===== config.mk =====
export PLATFORM = ihp-sg13g2
export DESIGN_NAME = frame_buffer_pingpong
export DESIGN_NICKNAME = d
export VERILOG_FILES = /design/src/rtl/frame_buffer_pingpong.sv
export SDC_FILE = /design/constraint.sdc
export NUM_CORES = 1
export LEC_CHECK = 0
export BUFFER_PORTS_ARGS = -buffer_cell sg13g2_buf_1
export CAP_MARGIN = 20
export CORE_UTILIZATION = 56
export CTS_BUF_LIST = sg13g2_buf_4 sg13g2_buf_8
export DETAILED_ROUTE_END_ITERATION = 7
export PLACE_DENSITY = 0.83
export SYNTH_ARGS = -nofsm -noshare
export SYNTH_HDL_FRONTEND = slang
export SYNTH_SLANG_ARGS = --single-unit

===== constraint.sdc =====
create_clock -name clk -period 1.46 [get_ports clk]
set_clock_uncertainty 0.15 [all_clocks]
set_input_delay 0.292 -clock clk [delete_from_list [all_inputs] [get_ports clk]]
set_output_delay 0.292 -clock clk [all_outputs]
set_load 0.05 [all_outputs]

===== src/rtl/frame_buffer_pingpong.sv =====
// -----------------------------------------------------------------------------
// frame_buffer_pingpong
//
// Double-buffered (ping-pong) pixel frame store. A raster writer fills one bank
// with an auto-incrementing address while the consumer randomly reads the other,
// previously completed bank. Banks swap only at frame boundaries, so the
// consumer never observes a torn frame.
//
// Ports
//   clk          system clock, rising edge
//   rst          asynchronous, active-high reset
//   w_valid      write pixel valid
//   w_sof        start-of-frame marker, qualified by w_valid
//   w_data       write pixel
//   w_ready      writer may transfer this cycle (low while a finished frame waits)
//   r_en         read request
//   r_add        read address into the completed frame
//   r_data       read data, one cycle after r_en
//   r_valid      r_data valid (1-cycle pulse)
//   r_release    consumer done with the current frame
//   frame_avail  read bank holds a complete, unreleased frame
//   frame_done   1-cycle pulse: a bank swap occurred
//   sync_err     1-cycle pulse: w_sof arrived mid-frame
// -----------------------------------------------------------------------------
module frame_buffer_pingpong #(
    parameter int IMAGE_WIDTH  = 4,
    parameter int IMAGE_HEIGHT = 4,
    parameter int PIXEL_WIDTH  = 12,
    localparam int DEPTH = IMAGE_WIDTH * IMAGE_HEIGHT,
    localparam int AW    = $clog2(DEPTH)
) (
    input  logic                   clk,
    input  logic                   rst,
    input  logic                   w_valid,
    input  logic                   w_sof,
    input  logic [PIXEL_WIDTH-1:0] w_data,
    output logic                   w_ready,
    input  logic                   r_en,
    input  logic [AW-1:0]          r_add,
    output logic [PIXEL_WIDTH-1:0] r_data,
    output logic                   r_valid,
    input  logic                   r_release,
    output logic                   frame_avail,
    output logic                   frame_done,
    output logic                   sync_err
);

    typedef enum logic [0:0] {
        ST_FILL = 1'b0,
        ST_FULL = 1'b1
    } state_e;

    localparam logic [AW-1:0] LAST_ADDR = AW'(DEPTH - 1);
    // One extra bit so the range test also works when DEPTH is a power of two.
    localparam logic [AW:0]   DEPTH_EXT = (AW + 1)'(DEPTH);

    state_e                   state_q, state_d;
    logic                     wr_bank_q, wr_bank_d;
    logic [AW-1:0]            w_cnt_q, w_cnt_d;
    logic                     w_ready_q, w_ready_d;
    logic                     frame_avail_q, frame_avail_d;
    logic                     frame_done_q, frame_done_d;
    logic                     sync_err_q, sync_err_d;
    logic                     r_valid_q, r_valid_d;
    logic [PIXEL_WIDTH-1:0]   r_data_q, r_data_d;

    logic                     xfer_s;
    logic                     swap_ok_s;
    logic                     swap_s;
    logic                     mem_we_s;
    logic [AW-1:0]            mem_waddr_s;
    logic                     rd_bank_s;

    // Pixel storage, two banks; contents are intentionally not reset.
    logic [PIXEL_WIDTH-1:0]   mem_q [0:1][0:DEPTH-1];

    assign rd_bank_s = ~wr_bank_q;

    // Write FSM next-state: address counter, frame completion and bank swap.
    always_comb begin
        state_d       = state_q;
        wr_bank_d     = wr_bank_q;
        w_cnt_d       = w_cnt_q;
        frame_avail_d = frame_avail_q;
        frame_done_d  = 1'b0;
        sync_err_d    = 1'b0;
        mem_we_s      = 1'b0;
        mem_waddr_s   = w_cnt_q;
        swap_s        = 1'b0;
        swap_ok_s     = ~frame_avail_q | r_release;
        xfer_s        = w_valid & w_ready_q;

        case (state_q)
            ST_FILL: begin
                if (xfer_s) begin
                    mem_we_s = 1'b1;
                    if (w_sof) begin
                        // Resynchronise: the marker pixel always lands at address 0.
                        mem_waddr_s = '0;
                        w_cnt_d     = AW'(1);
                        sync_err_d  = (w_cnt_q != '0);
                    end else if (w_cnt_q == LAST_ADDR) begin
                        w_cnt_d = '0;
                        if (swap_ok_s) begin
                            swap_s = 1'b1;
                        end else begin
                            state_d = ST_FULL;
                        end
                    end else begin
                        w_cnt_d = w_cnt_q + AW'(1);
                    end
                end else begin
                    w_cnt_d = w_cnt_q;
                end
            end
            ST_FULL: begin
                w_cnt_d = '0;
                if (swap_ok_s) begin
                    swap_s  = 1'b1;
                    state_d = ST_FILL;
                end else begin
                    state_d = ST_FULL;
                end
            end
            default: begin
                state_d = ST_FILL;
                w_cnt_d = '0;
            end
        endcase

        // A swap consumes any same-cycle release; frame_avail stays set.
        if (swap_s) begin
            wr_bank_d     = ~wr_bank_q;
            frame_avail_d = 1'b1;
            frame_done_d  = 1'b1;
        end else if (r_release) begin
            frame_avail_d = 1'b0;
        end else begin
            frame_avail_d = frame_avail_q;
        end

        // Registered ready tracks the state we are about to enter.
        w_ready_d = (state_d == ST_FILL);
    end

    // Read port next-state: one-cycle latency, zero for addresses beyond the frame.
    always_comb begin
        r_valid_d = r_en;
        r_data_d  = r_data_q;
        if (r_en) begin
            if ({1'b0, r_add} < DEPTH_EXT) begin
                r_data_d = mem_q[rd_bank_s][r_add];
            end else begin
                r_data_d = '0;
            end
        end else begin
            r_data_d = r_data_q;
        end
    end

    // Control and output registers with asynchronous reset.
    always_ff @(posedge clk or posedge rst) begin
        if (rst) begin
            state_q       <= ST_FILL;
            wr_bank_q     <= 1'b0;
            w_cnt_q       <= '0;
            w_ready_q     <= 1'b1;
            frame_avail_q <= 1'b0;
            frame_done_q  <= 1'b0;
            sync_err_q    <= 1'b0;
            r_valid_q     <= 1'b0;
            r_data_q      <= '0;
        end else begin
            state_q       <= state_d;
            wr_bank_q     <= wr_bank_d;
            w_cnt_q       <= w_cnt_d;
            w_ready_q     <= w_ready_d;
            frame_avail_q <= frame_avail_d;
            frame_done_q  <= frame_done_d;
            sync_err_q    <= sync_err_d;
            r_valid_q     <= r_valid_d;
            r_data_q      <= r_data_d;
        end
    end

    // Pixel array write; blocked while reset is held.
    always_ff @(posedge clk) begin
        if (mem_we_s && !rst) begin
            mem_q[wr_bank_q][mem_waddr_s] <= w_data;
        end
    end

    assign w_ready     = w_ready_q;
    assign r_data      = r_data_q;
    assign r_valid     = r_valid_q;
    assign frame_avail = frame_avail_q;
    assign frame_done  = frame_done_q;
    assign sync_err    = sync_err_q;

endmodule


===== ihp-sg13g2_excerpts/config.mk =====
# Excerpt of ihp-sg13g2/config.mk
# The design's config.mk overrides what is set with ?=.
export DONT_USE_CELLS += \
sg13g2_lgcp_1 \
sg13g2_sighold \
sg13g2_slgcp_1 \
sg13g2_dfrbp_2
export IO_PLACER_V ?= Metal2
export IO_PLACER_H ?= Metal3
export CORE_MARGIN ?= 17.5
export PLACE_DENSITY ?= 0.65
export MIN_ROUTING_LAYER    ?= Metal2
export MAX_ROUTING_LAYER    ?= Metal5

===== ihp-sg13g2_excerpts/tech.lef =====
# Excerpt of ihp-sg13g2/lef/sg13g2_tech.lef
LAYER Metal2
  TYPE ROUTING ;
  DIRECTION VERTICAL ;
  PITCH 0.48 ;
  WIDTH 0.20 ;
END Metal2
LAYER Metal3
  TYPE ROUTING ;
  DIRECTION HORIZONTAL ;
  PITCH 0.42 ;
  WIDTH 0.20 ;
END Metal3
LAYER Metal4
  TYPE ROUTING ;
  DIRECTION VERTICAL ;
  PITCH 0.48 ;
  WIDTH 0.20 ;
END Metal4
LAYER Metal5
  TYPE ROUTING ;
  DIRECTION HORIZONTAL ;
  PITCH 0.42 ;
  WIDTH 0.20 ;
END Metal5
# Excerpt of ihp-sg13g2/lef/sg13g2_stdcell.lef
SITE CoreSite
  CLASS CORE ;
  SIZE 0.48 BY 3.78 ;
END CoreSite

===== ihp-sg13g2_excerpts/setRC.tcl =====
# Excerpt of ihp-sg13g2/setRC.tcl
# kohm/um and pF/um, for estimates until the routed wires are extracted.
set_layer_rc -layer Metal2 -resistance 2.53519E-03 -capacitance 1.69121E-04
set_layer_rc -layer Metal3 -resistance 1.54329E-03 -capacitance 1.82832E-04
set_layer_rc -layer Metal4 -resistance 6.31424E-04 -capacitance 1.66454E-04
set_layer_rc -layer Metal5 -resistance 6.84051E-04 -capacitance 8.57431E-05
set_wire_rc -signal -resistance 2.07259E-03 -capacitance 1.73072E-04
set_wire_rc -clock -resistance 2.48603E-03 -capacitance 1.44812E-04

===== ihp-sg13g2_excerpts/cells.lib =====
/* Excerpt of the cell library that the flow read, with its values unchanged. It holds, for a
   selection of cell families, the type with the most total area after synthesis of run 1. It also
   covers part of the worst setup path after synthesis of run 1. Some of that path's arcs have their
   delay table, in full. Of an arc's conditions, only those that set its delay on the path are kept.
   Everything else is left out. */
/* ihp-sg13g2/lib/sg13g2_stdcell_typ_1p20V_25C.lib */
library (sg13g2_stdcell_typ_1p20V_25C) {
  delay_model : table_lookup;
  capacitive_load_unit (1,pf);
  leakage_power_unit : "1pW";
  time_unit : "1ns";
  voltage_unit : "1V";
  nom_temperature : 25;
  nom_voltage : 1.2;
  operating_conditions (sg13g2_stdcell_typ_1p20V_25C) {
    process : 1;
    temperature : 25;
    voltage : 1.2;
  }
  lu_table_template (TIMING_DELAY_7x7ds1) {
    variable_1 : input_net_transition;
    variable_2 : total_output_net_capacitance;
  }
  cell (sg13g2_a22oi_1) {
    area : 10.8486;
    pin (Y) {
      direction : "output";
      function : "!((A1*A2)+(B1*B2))";
      max_capacitance : 0.3;
      timing () {
        related_pin : "B2";
        timing_sense : negative_unate;
        timing_type : combinational;
        when : "(A1 * !A2)";
        cell_rise (TIMING_DELAY_7x7ds1) {
          index_1 ("0.0186, 0.0966, 0.174, 0.3294, 0.6408, 1.263, 2.5074");
          index_2 ("0.001, 0.0234, 0.039, 0.0648, 0.108, 0.18, 0.3");
          values ( \
            "0.0488768, 0.181292, 0.271338, 0.41983, 0.66821, 1.08206, 1.77091", \
            "0.0767183, 0.216653, 0.307048, 0.455959, 0.704842, 1.11851, 1.80894", \
            "0.0944001, 0.250369, 0.341671, 0.49049, 0.739276, 1.15394, 1.84245", \
            "0.118289, 0.310258, 0.410019, 0.563008, 0.81227, 1.22599, 1.91567", \
            "0.150558, 0.4019, 0.523683, 0.69707, 0.958837, 1.37604, 2.06512", \
            "0.191179, 0.527392, 0.684325, 0.902302, 1.20882, 1.66016, 2.35871", \
            "0.240286, 0.68933, 0.902984, 1.18863, 1.58235, 2.12844, 2.91052" \
          );
        }
      }
    }
    pin (A1) {
      direction : "input";
      capacitance : 0.00310361;
    }
    pin (A2) {
      direction : "input";
      capacitance : 0.00309569;
    }
    pin (B1) {
      direction : "input";
      capacitance : 0.00303787;
    }
    pin (B2) {
      direction : "input";
      capacitance : 0.00301539;
    }
  }
  cell (sg13g2_buf_4) {
    area : 14.5152;
    cell_leakage_power : 337.354;
    pin (X) {
      direction : "output";
      function : "A";
      max_capacitance : 1.2;
      timing () {
        related_pin : "A";
        timing_sense : positive_unate;
        timing_type : combinational;
        cell_rise (TIMING_DELAY_7x7ds1) {
          index_1 ("0.0186, 0.0966, 0.174, 0.3294, 0.6408, 1.263, 2.5074");
          index_2 ("0.001, 0.0936, 0.156, 0.2592, 0.432, 0.72, 1.2");
          values ( \
            "0.0708627, 0.146472, 0.190494, 0.262318, 0.382614, 0.582578, 0.915767", \
            "0.112562, 0.189354, 0.233147, 0.305124, 0.425221, 0.625319, 0.958699", \
            "0.142069, 0.221334, 0.264958, 0.336668, 0.456993, 0.657009, 0.989728", \
            "0.186016, 0.270647, 0.313167, 0.384914, 0.504516, 0.704125, 1.03711", \
            "0.250398, 0.343617, 0.387176, 0.458528, 0.576566, 0.774763, 1.10751", \
            "0.343592, 0.452729, 0.497676, 0.567669, 0.685707, 0.882699, 1.21466", \
            "0.476174, 0.609273, 0.659483, 0.731131, 0.84833, 1.04444, 1.3752" \
          );
        }
      }
    }
    pin (A) {
      direction : "input";
      capacitance : 0.00370215;
    }
  }
  cell (sg13g2_dfrbpq_1) {
    area : 48.9888;
    cell_leakage_power : 510.516;
    pin (Q) {
      direction : "output";
      function : "IQ";
      max_capacitance : 0.3;
    }
    pin (CLK) {
      direction : "input";
      capacitance : 0.00276968;
    }
    pin (D) {
      direction : "input";
      capacitance : 0.00141962;
    }
    pin (RESET_B) {
      direction : "input";
      capacitance : 0.00508666;
    }
    ff (IQ,IQN) {
      clear : "RESET_B'";
      clocked_on : "CLK";
      next_state : "D";
    }
  }
  cell (sg13g2_mux2_1) {
    area : 18.144;
    cell_leakage_power : 246.339;
    pin (X) {
      direction : "output";
      function : "(!S*A0)+(S*A1)";
      max_capacitance : 0.3;
    }
    pin (A0) {
      direction : "input";
      capacitance : 0.00278055;
    }
    pin (A1) {
      direction : "input";
      capacitance : 0.00288461;
    }
    pin (S) {
      direction : "input";
      capacitance : 0.00505031;
    }
  }
  cell (sg13g2_mux4_1) {
    area : 38.1024;
    pin (X) {
      direction : "output";
      function : "(A0*(!S0*!S1))+(A1*(S0*!S1))+(A2*(!S0*S1))+(A3*(S0*S1))";
      max_capacitance : 0.3;
      timing () {
        related_pin : "S0";
        timing_sense : negative_unate;
        timing_type : combinational;
        when : "(A2 * !A3 * S1)";
        cell_fall (TIMING_DELAY_7x7ds1) {
          index_1 ("0.0186, 0.0966, 0.174, 0.3294, 0.6408, 1.263, 2.5074");
          index_2 ("0.001, 0.0234, 0.039, 0.0648, 0.108, 0.18, 0.3");
          values ( \
            "0.194835, 0.275779, 0.316005, 0.376246, 0.473544, 0.633285, 0.898353", \
            "0.234428, 0.315231, 0.355565, 0.416041, 0.513167, 0.672991, 0.938279", \
            "0.259685, 0.3404, 0.380296, 0.440952, 0.538142, 0.697789, 0.963171", \
            "0.296848, 0.377372, 0.417106, 0.477745, 0.574825, 0.734406, 0.999884", \
            "0.352369, 0.433161, 0.472763, 0.533236, 0.630368, 0.789764, 1.05485", \
            "0.432988, 0.514317, 0.554269, 0.61458, 0.711835, 0.871289, 1.13639", \
            "0.545097, 0.628162, 0.66899, 0.729649, 0.827378, 0.987331, 1.25271" \
          );
        }
      }
    }
    pin (A0) {
      direction : "input";
      capacitance : 0.0027824;
    }
    pin (A1) {
      direction : "input";
      capacitance : 0.00275974;
    }
    pin (A2) {
      direction : "input";
      capacitance : 0.00278105;
    }
    pin (A3) {
      direction : "input";
      capacitance : 0.00284281;
    }
    pin (S0) {
      direction : "input";
      capacitance : 0.00824878;
    }
    pin (S1) {
      direction : "input";
      capacitance : 0.00501805;
    }
  }
}

# --- Word level (Yosys, flattened, before mapping) ---
# Memory sizes are Yosys's and may differ from the RTL's.
# Cells that the tools add are included.
op_classes:
  order_cmp: 3
  reduce_logical: 5
  add_sub_neg: 1
  n_bitwise: 8
  muxes: 32
  n_eq_ne: 2
ops:
  columns: ["cell", "count"]
  rows:
  - ["192-bit 2-to-1 mux", 1]
  - ["12-bit binary-select mux with 4-bit select", 1]
  - ["12-bit demux with 4-bit select", 1]
  - ["12-bit 2-to-1 mux", 3]
  - ["4-bit 2-to-1 mux", 6]
  - ["1-bit 2-to-1 mux", 17]
  - ["5-bit >= comparator, second input constant", 2]
  - ["4-bit inverter with 5-bit output", 2]
  - ["4-bit case mux with 2 select lines", 1]
  - ["5-bit by 1-bit less-than comparator with 1-bit output, second input constant", 1]
  - ["4-bit by 1-bit adder with 4-bit output, second input constant", 1]
  - ["4-bit equality test, second input constant", 1]
  - ["1-bit inverter", 4]
  - ["1-bit case mux with 2 select lines", 2]
  - ["4-bit nonzero test", 1]
  - ["1-bit logical AND", 2]
  - ["2-bit inequality test, second input constant", 1]
  - ["2-bit nonzero test", 1]
  - ["1-bit bitwise AND", 1]
  - ["1-bit zero test", 1]
  - ["1-bit OR", 1]
word_totals:
  mem_count: 1
  mem_bits_rw: 384
  elab_cells: 61
  inputBits: 22
  out_inout_bits: 17
  ff_bits: 23
mem_list:
  columns: ["name", "words", "width", "read_ports", "rd_ports_with_merged_regs", "write_ports", "line", "text"]
  rows:
  - ["mem_q", 2, 192, 1, 0, 1, "75", "logic [PIXEL_WIDTH-1:0] mem_q [0:1][0:DEPTH-1];"]

# --- Depth between registers and ports, before layout ---
# Gate-level depths: netlist of run 1.
logic_depth:
  depth_word: 9
  depth_mapped: 9
  mapped_depth_nobuf: 5

# --- Worst setup path before layout of run 1 ---
# OpenSTA, ideal clock, no wires.
synth_timing:
  kind: "input to register"
  from: "input r_add[1]"
  to: "register r_data_q[10] (netlist: r_data[10])"
  required_ns: 1.188
  cell_stages: 7
  setup_slack_ns: -0.076
  t_arrival_ns: 1.264
  setup_time_ns: 0.122
  path_cell_list: "buf_2 buf_4 buf_4 mux4_1 mux4_1 a22oi_1 nand2_1"
synth_between:
  elab_chain_cells: 4
synth_rtl:
  columns: ["element", "line", "text"]
  rows:
  - ["from (decl)", "39", "input logic [AW-1:0] r_add,"]
  - ["4-bit inverter with 5-bit output (implied by the code)", "152", "r_data_d = mem_q[rd_bank_s][r_add];"]
  - ["12-bit binary-select mux with 4-bit select", "152", null]
  - ["12-bit 2-to-1 mux (implied by the code) (2 in a row)", "152", null]
  - ["to (signal assigned)", "182", "r_data_q <= r_data_d;"]
  - ["to (decl)", "65", "logic [PIXEL_WIDTH-1:0] r_data_q, r_data_d;"]
# Every way passes these cells. The select of a mux whose other input is x is not followed.
# A chain may end at the register's enable or synchronous reset.

# --- Worst setup path in the final report of run 1 ---
layout_timing:
  from: "input r_add[1]"
  to: "register r_data_q[6] (netlist: r_data[6])"
# The elaborated chain is that of the path after synthesis.

# --- Cells and area after synthesis of run 1, for the excerpt's cell types ---
synth_cells_by_type:
  columns: ["cell", "count", "total_area_um2"]
  rows:
  - ["dfrbpq_1", 407, 19938.4]
  - ["mux2_1", 399, 7239.5]
  - ["mux4_1", 99, 3772.1]
  - ["buf_4", 35, 508.0]
  - ["a22oi_1", 8, 86.8]
  - ["other types (29)", 305, 3077.2]
  - ["all cells", 1253, 34622.1]

# --- Slew, load and delay along the worst setup path after synthesis of run 1 ---
# OpenSTA, ideal clock, no wires.
synth_path_start:
  kind: "input to register"
  port_arrival_ns: 0.2920
synth_arcs:
  columns: ["cell", "arc", "edges", "input_slew_ns", "fanout", "output_load_pF", "cell_delay_ns", "out_arrival_ns"]
  rows:
  - ["buf_2", "A -> X", "rise -> rise", 0.0000, 6, 0.0196, 0.0755, 0.3675]
  - ["buf_4", "A -> X", "rise -> rise", 0.0505, 10, 0.0864, 0.1580, 0.5255]
  - ["buf_4", "A -> X", "rise -> rise", 0.1004, 10, 0.0983, 0.1942, 0.7198]
  - ["mux4_1", "S0 -> X", "rise -> fall", 0.1122, 1, 0.0027, 0.2457, 0.9655]
  - ["mux4_1", "A1 -> X", "fall -> fall", 0.0381, 1, 0.0030, 0.1764, 1.1418]
  - ["a22oi_1", "B2 -> Y", "fall -> rise", 0.0387, 1, 0.0031, 0.0686, 1.2104]
  - ["nand2_1", "B -> Y", "rise -> fall", 0.0724, 1, 0.0014, 0.0540, 1.2644]
synth_capture:
  t_arrival_ns: 1.2644
  required_ns: 1.1884
  setup_slack_ns: -0.0761

==> reports/results.env, run 1 <==
HP-CLASS='in -> reg'
GRT_OVERFLOW_TOTAL=0
GLOBALROUTETOTALUTIL_PCT=10.04
FIRST_ITER_VIOLATIONS=671
CTS-HTREE-LEVELS=3
WL_METAL4_UM=1792
DP_HPWL_UM=47720
POSTROUTEWIRELENGTH_UM=62290
LAYOUT_SETUP_WS_NS=-0.03129
PLACE.PORT_BUFFERS=38
MAX_FANOUT_VIOLATION_COUNT=0
SYNTH.FF_LATCH_COUNT=407
SYNTH_SEQ_AREA_SHARE_PCT=57.59
ANT_NETS=0
CRIT-REG2REG-CAPTURE='r_data[6]$_DFFE_PP0P_'
IR_DROP_uV=13830
LARGEST_REGISTER_FFS=384
OVERALL_POWER_OF_THE_COMPLETED_LAYOUT_mW=26.27
TIMING_WORST_SETUP_PATH_TYPE='in -> reg'
SYNTHTOLAYOUTAREAGROWTH_PCT=19.64
ROWS=65
DIE_H_UM=283.6
MAXCAPVIOLCOUNT=0
CORE-AREA_MM2=0.06097
CP-START-KIND='input port'
VIOLATIONS_IN_THE_FINAL_REPORTS='setup timing'
SYNTH.TOP_CELLS.BY_AREA='dfrbpq_1 58%, mux2_1 21%, mux4_1 11%'
SYNTHDISTINCTLIBCELLS=34
NETLIST.AREA_LEADER.SHARE_PCT=57.59
GRT_SETUP_UNREPAIRED='yes'
PLACE_INST=1815
INSERTION_DELAY_NS=0.31
TIMING.REG2REG.SETUP_SLACK_NS=-0.01
FLOORPLAN.TAPCELLS=0
SYNTH_AREA_PER_INST_UM2=27.63
WORSTPATHMAXFANOUT=6
DETAIL_ROUTE.WL_PER_CELL_UM=32.96
MOSTFREQUENTLAYOUTCELLS='404 x dfrbpq_1, 399 x mux2_1, 384 x tiehi, 178 x buf_1, 137 x buf_8'
PIN_COUNT=39
WORST-R2R-CELL-COUNT=9
NUMCTSBUFFERS=60
DRT_DRC_VIOLATIONS_LEFT=0
DIE_AREA_MM2=0.08045
GRT_START_MAX_NET_PINS=9
TRITONCTS_CLOCK_TREE='done'
ANTENNA_FOUND_INITIAL=0
TIGHTESTPINTRANSITION_NS=0.5625
CTS.CLK_SLEW.WORST_PATHS_NS=0.03
FIN_NETS=1908
POWER.STATIC_LEAKAGE_nW=1534
INITIAL_UTILIZATION_PCT=56.78
VIA_COUNT=11490
MAX-CLOCK-PATH-BUFFERS=3
ROUTED_VIA_DENSITY=6.079
DRV_SLEW=0
NETLIST_AREA_MM2=0.03462
DIE_WIDTH_UM=283.6
ANTENNA-DIODE-COUNT=0
FINAL_LAYOUT_SIZE_SUFFIX_GT1_SHARE_PCT=14.44
TIMING.FINAL.CRIT_SHARE_PCT=102.1
N_FILL_CELL=2536
SYNTH-WARNING-COUNT=1
HOLD-PATH-CELL-COUNT=3
CP-END-KIND='register'
NETLIST_INSTANCES=1253
TIMING.FINAL.CRIT_PERIOD_NS=1.491
YOSYS_MOST_USED_DFF='dfrbpq_1'
CRITPATHREQUIREDTIME_NS=1.49
MAXSLEWHEADROOM_PCT=77.57
POST-SYNTH-TOP-AREA-CELL='dfrbpq_1'
FIRST_GLOBAL_VIAS=12320
POWER_PER_STANDARD_CELL_AREA_mW_PER_MM2=634.1
RUN_STATUS='finished, violations left'
LARGEST_REGISTER='mem_q'
FIRST_PASS_GRT_WIRE_LENGTH_UM=93640
FINAL_HOLD_VIOL_COUNT=0
PLACE.GP.CONGESTION=0.4476
CLOCK.FMAX_GHz=0.6706
POSTCTSHOLDBUFS=0
ARRIVAL_NS=1.52
DETAIL_ROUTE.WIRELENGTH.METAL2_UM=34530
FIN_HOLD_WS_NS=0.04769
WL_METAL3_UM=25940
HOLD-PATH-ENDPOINT='state_q$_DFF_PP0_'
HOLD_PATH.STARTPOINT='r_release'
REG2REG_FROM='wr_bank_q$_DFFE_PP0P_'
CLOCK_TREE_ROOT='buf_8'
SETUP-VIOLATIONS-FINAL=3
STDCELL_COUNT=1890
CLOCK-SINKS=407
DRT_FIRST_PASS_ITERS=4
MOSTFREQUENTLAYOUTCELL='dfrbpq_1'
final cells by class:
class	count	area, um^2	area share, %
Inverter	9	56.25	0.1358
Tie cell	384	2787	6.728
Sequential cell	407	19940	48.15
Timing Repair Buffer	329	4042	9.760
Multi-Input combinational cell	695	13050	31.51
Clock inverter	1	5.443	0.01314
Clock buffer	65	1533	3.701
logic make-up after synthesis:
logic type	share of synthesized area [%]
other	0.02096
AO/OA/AOI/OAI	1.325
XOR/XNOR	0.04192
buffers and inverters	4.937
flip-flops	57.59
AND/OR/NAND/NOR	4.282
multiplexers	31.81
how the worst max path moves through the flow:
| stage | startpoint | to | slack (ns) | cells after the start |
|---|---|---|---|---|
| after floorplan | w_valid | mem_q[0][181]$_DFFE_PP_ | -0.01 | 9 |
| after global placement | r_add[1] | r_data[6]$_DFFE_PP0P_ | -0.24 | 8 |
| after detailed placement | r_add[1] | r_data[6]$_DFFE_PP0P_ | -0.28 | 8 |
| after CTS | wr_bank_q$_DFFE_PP0P_ | mem_q[0][14]$_DFFE_PP_ | -0.01 | 8 |
| after global routing | wr_bank_q$_DFFE_PP0P_ | mem_q[0][14]$_DFFE_PP_ | -0.08 | 8 |
| final | r_add[1] | r_data[6]$_DFFE_PP0P_ | -0.03 | 8 |
power breakdown:
| part | switching (mW) | total (mW) | internal (mW) |
|---|---|---|---|
| clock | 2.72 | 6.00 | 3.27 |
| combinational | 1.07 | 2.62 | 1.55 |
| sequential | 0.555 | 17.6 | 17.1 |
| total | 4.35 | 26.3 | 21.9 |
routing by layer:
metal | vias to the layer above | global-route usage (%) | share of wire, %
Metal2 | 5373 | 26.04 | 55
Metal5 | - | 0 | 0.050
Metal3 | 221 | 15.10 | 42
Metal4 | 4 | 0.1442 | 2.9
Metal1 | 5892 | - | -
synthesized netlist by cell type (all sizes together) (2+ instances only):
cell	count
dfrbpq	407
mux2	399
buf	141
mux4	99
o21ai	34
nand2	33
or2	23
nor2	20
nand2b	14
nor4	12
nand3	11
nor3	11
inv	9
a22oi	8
a21oi	7
nor2b	7
nand4	6
nand3b	5
and3	2
through the flow:
step           setup TNS (ns)  utilization, %  worst slack (ns)  instance area (um^2)
6_report             -0.03640           67.93          -0.03129                 41420
5_1_grt                -3.279           67.93          -0.07545                 41420
4_1_cts              -0.04665           67.34          -0.01216                 41060
3_5_place_dp           -55.62           64.74           -0.2848                 39470
3_3_place_gp           -39.49           64.74           -0.2351                 39470
2_1_floorplan         -0.7042               -          -0.01435                 37440
worst max-delay path: stages:
cell and delay, ns:
buf_1 0.09, buf_2 0.15, buf_1 0.26, mux4_1 0.32, nand2_1 0.07, nand4_1 0.14
o21ai_1 0.11, a21oi_1 0.09
repair_timing:
action / 4_1_cts / 5_1_grt
endpoints found under the setup margin: 79 / 308
setup buffers: 3 / 10
pin swaps: 5 / 12
gates resized for setup: 7 / 40
No activity file was read; power rests on OpenSTA's default activity.
==> inputs of run 2 (changes only) <==
--- a/config.mk
+++ b/config.mk
@@ -10,6 +10,7 @@
 export CORE_UTILIZATION = 56
 export CTS_BUF_LIST = sg13g2_buf_4 sg13g2_buf_8
 export DETAILED_ROUTE_END_ITERATION = 7
+export HOLD_SLACK_MARGIN = 0.05
 export PLACE_DENSITY = 0.83
 export SYNTH_ARGS = -nofsm -noshare
 export SYNTH_HDL_FRONTEND = slang
==> run 2 against run 1 <==
The flow still finishes with violations (setup timing). Final area about the same. Final cell count is essentially flat. Clock-buffer cell count unchanged. Routed wire length is essentially flat. Critical path depth did not move. Fmax increased by 0.26%. Setup slack better by 0.0038 ns. Global-route usage unchanged. Clock power is essentially flat. Critical path type unchanged.
==> reports/results.env, run 2 (same netlist as run 1, synthesis figures left out) <==
RUN_STATUS='finished, violations left'
VIOLATIONS_IN_THE_FINAL_REPORTS='setup timing'
LARGEST_REGISTER='mem_q'
CTS-HTREE-LEVELS=3
CLOCK.FMAX_GHz=0.6723
GRT_START_MAX_NET_PINS=9
DRT_FIRST_PASS_ITERS=5
MAX_FANOUT_VIOLATION_COUNT=0
LAYOUT_SETUP_WS_NS=-0.02748
PLACE.GP.CONGESTION=0.4476
PLACE_WS_NS=-0.2848
MAXSLEWHEADROOM_PCT=77.97
DETAIL_ROUTE.WIRELENGTH.METAL2_UM=34580
WORST-R2R-CELL-COUNT=8
FIRST_PASS_GRT_WIRE_LENGTH_UM=93640
PIN_COUNT=39
CP-END-KIND='register'
CRIT-REG2REG-CAPTURE='r_data[8]$_DFFE_PP0P_'
FLOORPLAN.TAPCELLS=0
FIN_SETUP_TNS_NS=-0.04103
IR_DROP_uV=14120
DIE_H_UM=283.6
FIN_NETS=1909
POSTROUTEWIRELENGTH_UM=62340
POWER.STATIC_LEAKAGE_nW=1534
CRITICAL-PATH-SLOWEST-CELL='mux4_1'
WL_METAL4_UM=1688
TRITONCTS_CLOCK_TREE='done'
INSERTION_DELAY_NS=0.31
ARRIVAL_NS=1.52
CTS.CLK_SLEW.WORST_PATHS_NS=0.03
MAX-CLOCK-PATH-BUFFERS=3
WORSTPATHMAXFANOUT=6
GLOBALROUTETOTALUTIL_PCT=10.04
ANTENNA_FOUND_INITIAL=0
PATH_CELLS='buf_1 -> buf_2 -> buf_1 -> mux4_1 -> nand2_1 -> nand4_1 -> o21ai_1 -> a21oi_1'
LARGEST_REGISTER_FFS=384
NUMCTSBUFFERS=60
SYNTHTOLAYOUTAREAGROWTH_PCT=19.68
POWER_PER_STANDARD_CELL_AREA_mW_PER_MM2=633.8
INITIAL_UTILIZATION_PCT=56.78
TIMING.REG2REG.SETUP_SLACK_NS=-0.01
WORST_PATH_LARGEST_CELL_DELAY_NS=0.32
TIMING.FINAL.CRIT_SHARE_PCT=101.9
DRV_SLEW=0
TOTAL_NUMBER_OF_CELLS_ALONG_THE_WORST_SETUP_PATH=8
TIGHTESTPINTRANSITION_NS=0.5525
DRT_DRC_VIOLATIONS_LEFT=0
CLOCK_TREE_ROOT='buf_8'
FINAL_HOLD_VIOL_COUNT=0
CP.BUFFERS_INVERTERS=3
CRIT_FAMILY='buffers and inverters'
PLACE.PORT_BUFFERS=38
FIN_HOLD_WS_NS=0.09487
HOLD_PATH.STARTPOINT='w_data[6]'
ANT_NETS=0
FIRST_GLOBAL_VIAS=12330
ANTENNA-DIODE-COUNT=0
VIA_COUNT=11510
DETAIL_ROUTE.WL_PER_CELL_UM=32.97
DIE_WIDTH_UM=283.6
CP-START-KIND='input port'
WL_METAL3_UM=26030
MOSTFREQUENTLAYOUTCELLS='404 x dfrbpq_1, 399 x mux2_1, 384 x tiehi, 178 x buf_1, 137 x buf_8'
DP_HPWL_UM=47720
ROUTED_VIA_DENSITY=6.085
MOSTFREQUENTLAYOUTCELL='dfrbpq_1'
GRT_SETUP_UNREPAIRED='yes'
ROWS=65
CLOCK-SINKS=407
HP-CLASS='in -> reg'
FINAL_LAYOUT_SIZE_SUFFIX_GT1_SHARE_PCT=14.44
HOLD-PATH-CELL-COUNT=2
CRITPATHREQUIREDTIME_NS=1.49
CRIT_TOP_CELL='buf_1'
FIRST_ITER_VIOLATIONS=679
REG2REG_FROM='wr_bank_q$_DFFE_PP0P_'
TIMING.FINAL.CRIT_PERIOD_NS=1.487
TIMING_WORST_SETUP_PATH_TYPE='in -> reg'
CORE-AREA_MM2=0.06097
MAXCAPVIOLCOUNT=0
HOLD-PATH-ENDPOINT='mem_q[1][6]$_DFFE_PP_'
GRT_OVERFLOW_TOTAL=0
SETUP-VIOLATIONS-FINAL=2
DIE_AREA_MM2=0.08045
## run 2: worst max-delay path by stage
stage / slack [ns] / start / endpoint
after global placement: -0.24 / r_add[1] / r_data[6]$_DFFE_PP0P_
final: -0.03 / r_add[1] / r_data[6]$_DFFE_PP0P_
after CTS: -0.01 / wr_bank_q$_DFFE_PP0P_ / mem_q[0][14]$_DFFE_PP_
after global routing: -0.08 / wr_bank_q$_DFFE_PP0P_ / mem_q[0][14]$_DFFE_PP_
after detailed placement: -0.28 / r_add[1] / r_data[6]$_DFFE_PP0P_
after floorplan: -0.01 / w_valid / mem_q[0][181]$_DFFE_PP_
## run 2: repair_timing
action	in CTS	in global routing
endpoints found under the hold margin	3	0
pin swaps	5	12
setup buffers	3	10
resized for setup	7	40
endpoints found under the setup margin	79	308
gates cloned	0	0
hold buffers	1	0
## run 2: through the flow
step,std cells,util (%),area (um^2),power [mW]
5_1_grt,1891,67.96,41440,26.97
2_1_floorplan,1636,-,37440,19.53
3_5_place_dp,1815,64.74,39470,20.31
3_3_place_gp,1815,64.74,39470,20.20
4_1_cts,1884,67.37,41070,26.19
6_report,1891,67.96,41440,26.26
## run 2: power by group
group,switching (mW),internal [mW]
sequential,0.553,17.1
clock,2.71,3.27
combinational,1.07,1.55
## run 2: layout make-up
type	count	area, um^2
Fill cell	2534	19540
Timing Repair Buffer	330	4059
Inverter	9	56.25
Multi-Input combinational cell	695	13050
Clock buffer	65	1533
Clock inverter	1	5.443
Sequential cell	407	19940
Tie cell	384	2787
## run 2: metal layers
layer,track usage (%),vias to the layer above,part of all wire [%]
Metal2,26.04,5408,55
Metal1,-,5889,-
Metal5,0,-,0.066
Metal4,0.1442,2,2.7
Metal3,15.10,208,42
==> inputs of run 3 (changes only) <==
--- a/config.mk
+++ b/config.mk
@@ -5,13 +5,14 @@
 export SDC_FILE = /design/constraint.sdc
 export NUM_CORES = 1
 export LEC_CHECK = 0
-export BUFFER_PORTS_ARGS = -buffer_cell sg13g2_buf_1
+export BUFFER_PORTS_ARGS = -buffer_cell sg13g2_buf_2
 export CAP_MARGIN = 20
 export CORE_UTILIZATION = 56
 export CTS_BUF_LIST = sg13g2_buf_4 sg13g2_buf_8
 export DETAILED_ROUTE_END_ITERATION = 7
 export HOLD_SLACK_MARGIN = 0.05
 export PLACE_DENSITY = 0.83
+export SKIP_CTS_REPAIR_TIMING = 1
 export SYNTH_ARGS = -nofsm -noshare
 export SYNTH_HDL_FRONTEND = slang
 export SYNTH_SLANG_ARGS = --single-unit
==> run 3 against run 2 <==
The run now ends clean. Fmax grew 2.1%. Non-clock buffer count decreased by 3. Critical path depth did not move. Sequential cell count did not move. Sequential power hardly changed.
==> reports/results.env, run 3 (same netlist as run 1, synthesis figures left out) <==
WL_METAL3_UM=26100
DRT_FIRST_PASS_ITERS=5
TIMING.FINAL.CRIT_SHARE_PCT=99.80
MOSTFREQUENTLAYOUTCELL='dfrbpq_1'
GRT_SETUP_UNREPAIRED='yes'
MOSTFREQUENTLAYOUTCELLS='403 x dfrbpq_1, 399 x mux2_1, 384 x tiehi, 143 x buf_8, 132 x buf_1'
ANT_NETS=0
PLACE_WS_NS=-0.2357
FIRST_GLOBAL_VIAS=12420
TIGHTESTPINTRANSITION_NS=0.2970
DETAIL_ROUTE.WIRELENGTH.METAL2_UM=35420
POSTROUTEWIRELENGTH_UM=63670
DP_HPWL_UM=48380
TRITONCTS_CLOCK_TREE='done'
N_FILL_CELL=2460
RUN_STATUS='finished clean'
FINAL_LAYOUT_SIZE_SUFFIX_GT1_SHARE_PCT=16.58
MAXSLEWHEADROOM_PCT=88.15
NUMCTSBUFFERS=60
PLACE_INST=1795
ROUTED_VIA_DENSITY=6.160
STDCELL_COUNT=1888
FIRST_PASS_GRT_WIRE_LENGTH_UM=94700
ANTENNA-DIODE-COUNT=0
DIE_H_UM=283.6
TIMING.FINAL.CRIT_PERIOD_NS=1.457
POWER.STATIC_LEAKAGE_nW=1533
WORSTPATHMAXFANOUT=7
CTS.CLK_SLEW.WORST_PATHS_NS=0.03
CTS-HTREE-LEVELS=3
LARGEST_REGISTER_FFS=384
WL_METAL4_UM=2146
GRT_START_MAX_NET_PINS=9
DIE_WIDTH_UM=283.6
DRV_SLEW=0
SETUP-VIOLATIONS-FINAL=0
CLOCK-SINKS=407
MAX_FANOUT_VIOLATION_COUNT=0
HP-CLASS='in -> reg'
LARGEST_REGISTER='mem_q'
ROWS=65
FINAL_HOLD_VIOL_COUNT=0
MAX-CLOCK-PATH-BUFFERS=3
FIN_NETS=1906
IR_DROP_uV=15930
GLOBALROUTETOTALUTIL_PCT=10.19
ANTENNA_FOUND_INITIAL=0
INITIAL_UTILIZATION_PCT=56.78
INSERTION_DELAY_NS=0.31
DIE_AREA_MM2=0.08045
CP-START-KIND='register'
ARRIVAL_NS=1.49
GRT_OVERFLOW_TOTAL=0
PLACE.PORT_BUFFERS=38
POWER_PER_STANDARD_CELL_AREA_mW_PER_MM2=631.7
VIA_COUNT=11630
TIMING_WORST_SETUP_PATH_TYPE='reg -> reg'
PLACE.GP.CONGESTION=0.4503
DETAIL_ROUTE.WL_PER_CELL_UM=33.72
DRT_DRC_VIOLATIONS_LEFT=0
FIRST_ITER_VIOLATIONS=610
SYNTHTOLAYOUTAREAGROWTH_PCT=20.75
PIN_COUNT=39
CORE-AREA_MM2=0.06097
CP-END-KIND='register'
CLOCK_TREE_ROOT='buf_8'
CLOCK.FMAX_GHz=0.6863
CRITPATHREQUIREDTIME_NS=1.49
MAXCAPVIOLCOUNT=0
LAYOUT_SETUP_WS_NS=0.002908
FLOORPLAN.TAPCELLS=0
-- run 3: worst paths after layout --
path	from	slack, ns	cells past startpoint	to
worst max-delay path	w_ready$_DFF_PP1_	0.003	8	mem_q[1][122]$_DFFE_PP_
worst min-delay path	r_en	0.08	2	r_data[6]$_DFFE_PP0P_
worst max register to register	w_ready$_DFF_PP1_	0.003	8	mem_q[1][122]$_DFFE_PP_
worst min register to register	mem_q[0][56]$_DFFE_PP_	0.17	1	mem_q[0][56]$_DFFE_PP_
max in group asynchronous	rst	0.73	3	r_data[6]$_DFFE_PP0P_
min in group asynchronous	rst	0.14	2	w_cnt_q[3]$_DFFE_PP0P_
-- run 3: power breakdown --
part | switching, mW | total (mW) | internal, mW
registers | 0.562 | 17.7 | 17.1
logic | 1.10 | 2.75 | 1.65
clock network | 2.72 | 6.00 | 3.28
total | 4.39 | 26.4 | 22.0
-- run 3: critical path, cell delays in order (launching register included) --
cell      delay, ns
dfrbpq_2       0.20
nor2b_2        0.05
buf_2          0.10
nand3b_1       0.12
buf_2          0.11
nand3_1        0.15
nor2_2         0.16
buf_8          0.13
mux2_1         0.16
-- run 3: routing by layer --
layer   vias to the layer above  global-route usage (%)  share of wire (%)
Metal1                     5873                       -                  -
Metal2                     5468                   26.29                 56
Metal3                      285                   15.33                 41
Metal4                        4                  0.2724                3.4
Metal5                        -                       0              0.016
-- run 3: final cells by class --
| cell class | instances | area, um^2 | area share [%] |
|---|---|---|---|
| Sequential cell | 407 | 19950 | 47.71 |
| Multi-Input combinational cell | 695 | 13050 | 31.22 |
| Timing Repair Buffer | 327 | 4427 | 10.59 |
| Tie cell | 384 | 2787 | 6.666 |
| Clock buffer | 65 | 1533 | 3.667 |
| Inverter | 9 | 56.25 | 0.1345 |
| Clock inverter | 1 | 5.443 | 0.01302 |
-- run 3: stage by stage --
step	total power, mW	setup TNS (ns)	hold slack [ns]	utilization (%)	area [um^2]
final	26.41	0	0.08333	68.57	41810
after CTS	26.23	-5.743	-0.02303	67.38	41080
after floorplan	19.53	-0.7042	0.1485	-	37440
after global placement	20.24	-30.39	0.1565	64.83	39530
after global routing	27.09	-4.736	0.06140	68.57	41810
after detailed placement	20.37	-38.84	0.1592	64.85	39540
